### src/rtl/clock_ctrl_pkg.sv
// ============================================================================
// clock_ctrl_pkg : states, field codes and counter commands of the clock controller
// Rev 1.0
// ============================================================================
`default_nettype none

package clock_ctrl_pkg;

  typedef enum logic [1:0] {
    RUN      = 2'd0,
    SET_HOUR = 2'd1,
    SET_MIN  = 2'd2,
    SET_SEC  = 2'd3
  } state_t;

  localparam logic [1:0] FIELD_NONE = 2'b00;
  localparam logic [1:0] FIELD_SEC  = 2'b01;
  localparam logic [1:0] FIELD_MIN  = 2'b10;
  localparam logic [1:0] FIELD_HOUR = 2'b11;

  // Counter {up, down} command encodings
  localparam logic [1:0] HOLD = 2'b00;
  localparam logic [1:0] DOWN = 2'b01;
  localparam logic [1:0] UP   = 2'b10;
  localparam logic [1:0] CLR  = 2'b11;

  function automatic logic [1:0] state_field(input state_t s);
    logic [1:0] f;
    f = FIELD_NONE;
    case (s)
      SET_HOUR: f = FIELD_HOUR;
      SET_MIN:  f = FIELD_MIN;
      SET_SEC:  f = FIELD_SEC;
      default:  f = FIELD_NONE;
    endcase
    return f;
  endfunction

endpackage

`default_nettype wire

### src/rtl/clock_set_timeout.sv
// ============================================================================
// clock_set_timeout : idle-tick counter for SET-mode timeout and blink phase
// Rev 1.0
// ============================================================================
`default_nettype none

module clock_set_timeout #(
  parameter int TIMEOUT_TICKS = 10
) (
  input  logic clk,
  input  logic rstn,
  input  logic in_set,
  input  logic tick,
  input  logic activity,
  output logic expire,
  output logic blink
);

  localparam logic [7:0] c_limit = 8'(TIMEOUT_TICKS);

  logic [7:0] r_idle;
  logic       r_blink;

  // The count saturates at the limit; it is only non-zero while a SET state is held
  always_ff @(posedge clk or negedge rstn) begin
    if (!rstn) begin
      r_idle <= '0;
    end else if (!in_set || activity) begin
      r_idle <= '0;
    end else if (tick && (r_idle != c_limit)) begin
      r_idle <= r_idle + 8'd1;
    end
  end

  always_ff @(posedge clk or negedge rstn) begin
    if (!rstn) begin
      r_blink <= 1'b0;
    end else if (!in_set) begin
      r_blink <= 1'b0;
    end else if (activity) begin
      r_blink <= 1'b1;
    end else if (tick) begin
      r_blink <= ~r_blink;
    end
  end

  assign expire = (r_idle == c_limit);
  assign blink  = r_blink;

endmodule

`default_nettype wire

### src/rtl/clock_time_controller.sv
// ============================================================================
// clock_time_controller : RUN/SET sequencer driving the h/m/s counter commands
// Rev 1.0
// ============================================================================
`default_nettype none

module clock_time_controller
  import clock_ctrl_pkg::*;
#(
  parameter int SEC_MAX       = 59,
  parameter int MIN_MAX       = 59,
  parameter int HOUR_MAX      = 23,
  parameter int HOUR_W        = 5,
  parameter int TIMEOUT_TICKS = 10
) (
  input  logic              i_clk,
  input  logic              i_rstn,
  input  logic              i_tick,
  input  logic              i_mode,
  input  logic              i_inc,
  input  logic              i_dec,
  input  logic [5:0]        i_sec,
  input  logic [5:0]        i_min,
  input  logic [HOUR_W-1:0] i_hour,
  output logic              o_sec_up,
  output logic              o_sec_down,
  output logic              o_min_up,
  output logic              o_min_down,
  output logic              o_hour_up,
  output logic              o_hour_down,
  output logic [1:0]        o_field,
  output logic              o_setting,
  output logic              o_blink
);

  state_t     r_state;
  state_t     w_next_state;
  logic       r_tick_issued;
  logic       w_run_tick;
  logic       w_btn;
  logic       w_expire;
  logic       w_activity;
  logic [1:0] w_set_cmd;
  logic [1:0] w_sec_cmd;
  logic [1:0] w_min_cmd;
  logic [1:0] w_hour_cmd;

  // Hour wrap is handled inside the hour counter itself
  logic w_unused_hour;
  assign w_unused_hour = ^{i_hour, HOUR_W'(HOUR_MAX)};

  always_ff @(posedge i_clk or negedge i_rstn) begin
    if (!i_rstn) begin
      r_state <= RUN;
    end else begin
      r_state <= w_next_state;
    end
  end

  always_comb begin
    w_next_state = r_state;
    w_sec_cmd    = HOLD;
    w_min_cmd    = HOLD;
    w_hour_cmd   = HOLD;
    w_set_cmd    = HOLD;

    // A tick right after an issued tick sees stale counter values
    w_run_tick = (r_state == RUN) && i_tick && !r_tick_issued;
    w_btn      = (r_state != RUN) && !i_mode && (i_inc || i_dec);

    if (i_inc && i_dec)  w_set_cmd = CLR;
    else if (i_inc)      w_set_cmd = UP;
    else if (i_dec)      w_set_cmd = DOWN;

    if (w_run_tick) begin
      w_sec_cmd = UP;
      if (i_sec == 6'(SEC_MAX)) begin
        w_min_cmd = UP;
        if (i_min == 6'(MIN_MAX)) w_hour_cmd = UP;
      end
    end

    if (w_btn) begin
      case (r_state)
        SET_HOUR: w_hour_cmd = w_set_cmd;
        SET_MIN:  w_min_cmd  = w_set_cmd;
        SET_SEC:  w_sec_cmd  = w_set_cmd;
        default:  ;
      endcase
    end

    if ((r_state != RUN) && w_expire) begin
      w_next_state = RUN;
    end else if (i_mode) begin
      case (r_state)
        RUN:      w_next_state = SET_HOUR;
        SET_HOUR: w_next_state = SET_MIN;
        SET_MIN:  w_next_state = SET_SEC;
        default:  w_next_state = RUN;
      endcase
    end
  end

  assign w_activity = i_mode || i_inc || i_dec;

  clock_set_timeout #(
    .TIMEOUT_TICKS (TIMEOUT_TICKS)
  ) u_timeout (
    .clk      (i_clk),
    .rstn     (i_rstn),
    .in_set   (w_next_state != RUN),
    .tick     (i_tick),
    .activity (w_activity),
    .expire   (w_expire),
    .blink    (o_blink)
  );

  always_ff @(posedge i_clk or negedge i_rstn) begin
    if (!i_rstn) begin
      {o_sec_up,  o_sec_down}  <= HOLD;
      {o_min_up,  o_min_down}  <= HOLD;
      {o_hour_up, o_hour_down} <= HOLD;
      o_field                  <= FIELD_NONE;
      o_setting                <= 1'b0;
      r_tick_issued            <= 1'b0;
    end else begin
      {o_sec_up,  o_sec_down}  <= w_sec_cmd;
      {o_min_up,  o_min_down}  <= w_min_cmd;
      {o_hour_up, o_hour_down} <= w_hour_cmd;
      o_field                  <= state_field(w_next_state);
      o_setting                <= (w_next_state != RUN);
      r_tick_issued            <= w_run_tick;
    end
  end

endmodule

`default_nettype wire

### config.mk
export PLATFORM = asap7
export DESIGN_NAME = clock_time_controller
export DESIGN_NICKNAME = d
export VERILOG_FILES = /design/src/rtl/clock_ctrl_pkg.sv /design/src/rtl/clock_set_timeout.sv /design/src/rtl/clock_time_controller.sv
export SDC_FILE = /design/constraint.sdc
export NUM_CORES = 1
export LEC_CHECK = 0
export ABC_AREA = 0
export BUFFER_PORTS_ARGS = -buffer_cell BUFx2_ASAP7_75t_R
export CAP_MARGIN = 30
export CORE_UTILIZATION = 30
export CORNER = WC
export DETAILED_ROUTE_END_ITERATION = 12
export GPL_ROUTABILITY_DRIVEN = 1
export HOLD_SLACK_MARGIN = 5.0
export SETUP_SLACK_MARGIN = 20.0
export SLEW_MARGIN = 0
export SYNTH_ARGS = -nofsm -noshare
export SYNTH_HDL_FRONTEND = slang
export SYNTH_SLANG_ARGS = --single-unit
### constraint.sdc
# times in ps, capacitances in fF
create_clock -name i_clk -period 440 [get_ports i_clk]
set_input_delay 88 -clock i_clk [delete_from_list [all_inputs] [get_ports i_clk]]
set_output_delay 88 -clock i_clk [all_outputs]
set_load 5 [all_outputs]
==> results of run 1 <==
-- critical path: stages (launching register included) --
cell and delay, ps:
DFFASRHQNx1 107, BUFx2 54, INVx2 24, BUFx2 45
-- through the flow --
step                instance area [µm²]  cells  power, mW  hold slack (ps)
floorplan                          16.5    126      0.107             59.8
global placement                   19.2    198      0.114              108
detailed placement                 19.2    198      0.114              110
CTS                                19.5    202      0.134             26.1
global route                       19.5    202      0.138             26.0
finish                             19.5    202      0.132             26.1
-- power by group through the flow --
stage	clock network (mW)	logic, mW	registers [mW]
5_1_grt	0.0210	0.0698	0.0468
3_5_place_dp	0	0.0669	0.0475
2_1_floorplan	0	0.0604	0.0467
6_report	0.0195	0.0661	0.0463
4_1_cts	0.0201	0.0670	0.0464
3_3_place_gp	0	0.0663	0.0474
-- layer usage --
metal  share of wire (%)  up-vias
M1                     -      416
M2                    38      562
M5                   4.9        0
M3                    49       62
M7                     0        -
M4                   9.0       18
M6                     0        0
-- cell usage in the layout (no fill, tap or decap) --
cell         count
AND2x2           4
AND2x4           1
AND3x1           8
AND3x4           1
AND4x1           5
AND4x2           2
AO21x1           1
AO32x1           1
AO33x2           1
AOI21x1          1
AOI22x1          1
BUFx2           32
DFFASRHQNx1     20
INVx1           18
INVx2            1
INVx3            1
NAND2x1          5
NAND3x1          1
NOR2x1           1
OA211x2          3
OA21x2           2
OAI21x1          3
OR2x2            3
OR3x1            6
OR4x1            2
OR5x1            1
TIEHIx1         20
XNOR2x2          5
-- cell families (layout without fill, tap and decap cells) --
kind of cell	count (synthesis)	after routing	share of synthesized area [%]
XOR/XNOR	5	5	5.10
flip-flops	20	20	48.2
other	1	20	0.278
AO/OA/AOI/OAI	13	13	9.65
buffers and inverters	28	52	11.7
AND/OR/NAND/NOR	40	40	25.0
-- how the worst max path moves through the flow --
stage                          start                  end  slack, ps
after floorplan           r_state[0]  u_timeout.r_idle[5]         90
after global placement        i_tick  u_timeout.r_idle[4]         91
after detailed placement      i_tick  u_timeout.r_idle[4]         86
after CTS                 r_state[0]           o_field[0]         49
after global routing      r_state[0]           o_field[0]         40
final                     r_state[0]           o_field[0]         53
-- final cells by class --
class                   count  area (µm²)  share of cell area, %
multi-input cells          58        6.25                   32.1
well taps                  52        1.52                   7.78
flip-flops and latches     20        7.58                   38.9
repair buffers             29        2.11                   10.9
clock buffers               3       0.219                   1.12
tie cells                  20       0.875                   4.49
inverters                  19       0.846                   4.34
clock inverters             1      0.0729                  0.374
==> impl_metrics.ini, run 1 <==
[run_status]
outcome = completed

[sta]
fin_setup_tns_ps = 0
drv_slew = 0
setup_violations = 0
rsz0062_at_grt = no
final-hold-violation-count = 0
setup_slack_ps = 52.6
post-route-min-period_ps = 387
timing.final.crit_share_pct = 88.1
maxSlewHeadroom_pct = 58.5
timing.fmax_mhz = 2580
skew_ps = 7.40
worst_slew_pin_slew_ps = 133

[placement]
io_buffers = 27
place.gp.congestion = 0.527
dp_hpwl_um = 214
dp_slack_ps = 85.6

[logic_synthesis]
syn_avg_cell_area_um2 = 0.147
synth_top_area_share_pct = 48.2
synth_warnings = 1
synth_area_leaders = DFFASRHQNx1 (48%), XNOR2x2 (5.1%), INVx1 (5.0%), AND3x1 (4.5%), BUFx6f (3.7%)
synth_top_cell_by_area = DFFASRHQNx1
syn_area_um2 = 15.7
syn_inst = 107
yosysSeqAreaShare_pct = 48.2
yosysMostFrequentCell = DFFASRHQNx1
ys_types = 29
async_flop_share_pct = 100
netlist_top_cells_count = DFFASRHQNx1 (20), INVx1 (18), AND3x1 (8), OR3x1 (6)
synthFlopType = DFFASRHQNx1
synth-seq-cells = 20

[layout]
final_nets = 174
regMostFlops = u_timeout.r_idle
area_growth_pct = 23.9
utilization_pct = 38.6
drive_above_1_share_pct = 37.3
largest_register_ffs = 8
largestRegisters = u_timeout.r_idle (8), r_state (2)
nFillCells = 275
diodes = 0

[global_routing]
grt_pass1_wl_um = 430
grt_pass1_vias = 1025
use_m2_pct = 7.50
use_m3_pct = 7.71
use_m4_pct = 1.71
grt_overflow = 0
grt_max_degree = 21
busiest_layer = M3
grt_usage_pct = 3.88

[route]
drc = 0
first_pass_iters = 2
wl_m3_um = 130
drt_wl_total_um = 268
vias_per_cell = 5.24
wire_per_inst_um = 1.33
ant_nets = 0
drt-m2-wl_um = 101
drtIter0Drc = 34
vias = 1058
m4_length_um = 24

[critical_path]
r2r_slack_ps = 95
start_kind = flip-flop
cp-end-kind = output pin
criticalPathCategory = flip-flop to output pin
r2r-end = u_timeout.r_idle[6]
arrival_ps = 299
required_ps = 352
path_max_fanout = 6
reg2reg_depth = 4
rr_startpoint = u_timeout.r_idle[3]

[clock_tree]
insertion_delay_ps = 69
cts_made_buffers = 3
cts_tree = built
holdBufCountCts = 0
clk_pin_slew_ps = 56
clock_path_buffers = 2
htree_levels = 1
cts_sinks = 20
root_buffer = BUFx2
cts_setup_buffers = 0
ctsResizeCount = 0

[power_and_ir_drop]
p_int_mw = 0.0790
p_per_area_nw_per_um2 = 6770
combPwrFrac_pct = 50.1
p_seq_share_pct = 35.1
ir_worst_vdd_v = 0.00146
power.switching_mw = 0.0527
swShare_pct = 40.0
clkPwrFrac_pct = 14.8
leakagePower_nw = 175

[hold_path]
hold_path_class = primary input to asynchronous set/reset pin

[floorplan]
chipHeight_um = 9.24
start_util_pct = 31.2
die_x_um = 9.24
row_count = 26
dieArea_um2 = 85.3
core_um2 = 50.4
pin_count = 33

[flow_run]
drv_cap = 0
No activity file was read; power rests on OpenSTA's default activity.
==> run 2, diff against run 1 <==
--- a/config.mk
+++ b/config.mk
@@ -17,4 +17,6 @@
 export SLEW_MARGIN = 0
 export SYNTH_ARGS = -nofsm -noshare
 export SYNTH_HDL_FRONTEND = slang
+export SYNTH_HIERARCHICAL = 1
+export SYNTH_MINIMUM_KEEP_SIZE = 0
 export SYNTH_SLANG_ARGS = --single-unit
==> run 2 against run 1 <==
  * Global-route usage rose by 0.56 points
  * Power decreased by 24%
  * Synthesized area is 5.3% lower
  * Critical path depth grew 7
  * The flow now finishes with violations (negative setup slack)
  * Final area grew 7.4%
  * Setup slack worse by 54 ps
  * Clock power is 25% higher
  * Hold slack gained 1.9 ps
  * Core utilization up 5.9 points
==> impl_metrics.ini, run 2 <==
[sta]
skew_ps = 6.24
maxSlewHeadroom_pct = 57.4
setup_violations = 1
drv_slew = 0
post-route-min-period_ps = 441
rsz0062_at_grt = yes
worst_slew_pin_slew_ps = 136
timing.final.crit_share_pct = 100
fin_setup_tns_ps = -1.40
timing.fmax_mhz = 2270
setup_slack_ps = -1.40
final-hold-violation-count = 0

[logic_synthesis]
syn_avg_cell_area_um2 = 0.143
ys_types = 28
yosysMostFrequentCell = INVx1
synth_warnings = 33
synth-seq-cells = 20
async_flop_share_pct = 100
synth_top_cell_by_area = DFFASRHQNx1
syn_area_um2 = 14.9
synth_area_leaders = DFFASRHQNx1 (51%), INVx1 (6.2%), AND4x1 (5.5%), OR2x2 (2.9%), OR3x1 (2.9%)
synth_top_area_share_pct = 50.9
yosysSeqAreaShare_pct = 50.9
syn_inst = 104
netlist_top_cells_count = INVx1 (21), DFFASRHQNx1 (20), AND4x1 (8), OR2x2 (5), OR3x1 (5)
synthFlopType = DFFASRHQNx1

[power_and_ir_drop]
power.switching_mw = 0.0361
clkPwrFrac_pct = 24.2
leakagePower_nw = 230
p_int_mw = 0.0643
p_per_area_nw_per_um2 = 4810
combPwrFrac_pct = 36.8
power_mw = 0.101
swShare_pct = 35.8
ir_worst_vdd_v = 0.000877
p_seq_share_pct = 39.0

[placement]
dp_slack_ps = -4.72
post_dp_cell_area_um2 = 19.9
io_buffers = 27
dp_hpwl_um = 215
place.gp.congestion = 0.507

[clock_tree]
clk_pin_slew_ps = 54
cts_sinks = 20
cts_tree = built
clock_path_buffers = 2
cts_made_buffers = 3
insertion_delay_ps = 69
root_buffer = BUFx2
htree_levels = 1

[route]
first_pass_iters = 3
drtIter0Drc = 11
m4_length_um = 29
drt-m2-wl_um = 99
drt_wl_total_um = 279
wl_m3_um = 143
wire_per_inst_um = 1.26
vias = 1109
vias_per_cell = 5.02
ant_nets = 0
drc = 0

[floorplan]
die_x_um = 9.04
chipHeight_um = 9.04
pin_count = 33
row_count = 25
core_um2 = 47.0
start_util_pct = 31.7
dieArea_um2 = 81.8

[layout]
final_nets = 195
fin_area_um2 = 20.9
final_common_cell = BUFx2
regMostFlops = u_timeout/r_idle
largestRegisters = u_timeout/r_idle (8), o_field (2)
utilization_pct = 44.5
layout_common_cells = BUFx2 (50), INVx1 (20), DFFASRHQNx1 (20), TIEHIx1 (20), AND4x1 (8)
area_growth_pct = 40.6
drive_above_1_share_pct = 46.8
largest_register_ffs = 8
diodes = 0

[global_routing]
grt_max_degree = 21
grt_usage_pct = 4.45
grt_pass1_wl_um = 457
grt_overflow = 0
grt_pass1_vias = 1092

[critical_path]
start_kind = flip-flop
required_ps = 508
path_max_fanout = 5
criticalPathCategory = flip-flop to flip-flop
cp-end-kind = flip-flop
rr_startpoint = u_timeout/r_idle[1]
startpoint = u_timeout/r_idle[1]
arrival_ps = 510

[flow_run]
drv_cap = 0

[run_status]
violations = negative setup slack
outcome = finished with violations

[hold_path]
hold_path_class = primary input to asynchronous set/reset pin
[run 2: cell families (layout without fill, tap and decap cells)]
| logic type | after synthesis | count (layout) | share of synthesized area, % |
|---|---|---|---|
| buffers and inverters | 27 | 76 | 10.4 |
| other | 2 | 20 | 0.588 |
| XOR/XNOR | 4 | 4 | 4.41 |
| AND/OR/NAND/NOR | 39 | 39 | 25.5 |
| flip-flops | 20 | 20 | 50.9 |
| AO/OA/AOI/OAI | 12 | 12 | 8.23 |
[run 2: critical path, cell delays in order, from the launching register on]
cell	delay, ps
DFFASRHQNx1	104
INVx1	25
AND4x2	59
AND2x4	31
INVx2	10
OA211x2	46
AO21x1	38
OR2x2	39
AND2x4	34
OA21x2	28
OA21x2	26
[run 2: area by class of cell]
class | count | area (µm²)
sequential | 20 | 7.58
timing repair buffer | 50 | 3.81
multi-input combinational | 55 | 5.79
clock buffer | 4 | 0.394
tap | 50 | 1.46
tie | 20 | 0.875
fill | 256 | 26.1
inverter | 22 | 1.02
[run 2: metrics by stage]
stage / std cells / hold slack [ps]
global route: 221 / 28.8
CTS: 218 / 27.2
detailed placement: 211 / 97.4
global placement: 211 / 96.6
floorplan: 122 / 59.8
finish: 221 / 28.0
[run 2: final timing paths]
path | endpoint | slack, ps | cells past startpoint
worst max-delay path | u_timeout/r_idle[0] | -1 | 10
worst min-delay path | u_timeout/r_idle[6] | 28 | 1
worst max register to register | u_timeout/r_idle[0] | -1 | 10
worst min register to register | r_tick_issued | 96 | 1
max in group asynchronous | o_min_down | 375 | 1
min in group i_clk | o_min_down | 39 | 2
[run 2: layer usage]
metal | vias up | GRT usage (%) | share of wire (%)
M3 | 59 | 8.91 | 51
M2 | 595 | 8.82 | 35
M4 | 10 | 2.55 | 10
M1 | 445 | - | -
M5 | 0 | 1.47 | 2.5
M6 | 0 | 0 | 0
M7 | - | 0 | 0
[run 2: power by group through the flow]
stage | Combinational, mW | Clock [mW] | Sequential (mW)
after floorplan | 0.0270 | 0 | 0.0402
after global placement | 0.0358 | 0 | 0.0402
after detailed placement | 0.0360 | 0 | 0.0403
after CTS | 0.0364 | 0.0250 | 0.0393
after global routing | 0.0389 | 0.0258 | 0.0396
final | 0.0370 | 0.0244 | 0.0393
[run 2: what timing repair did]
item,4_1_cts,5_1_grt
endpoints found under the hold margin,0,0
setup endpoints to repair,6,9
hold buffers,0,0
resized for setup,1,1
setup buffers,3,3
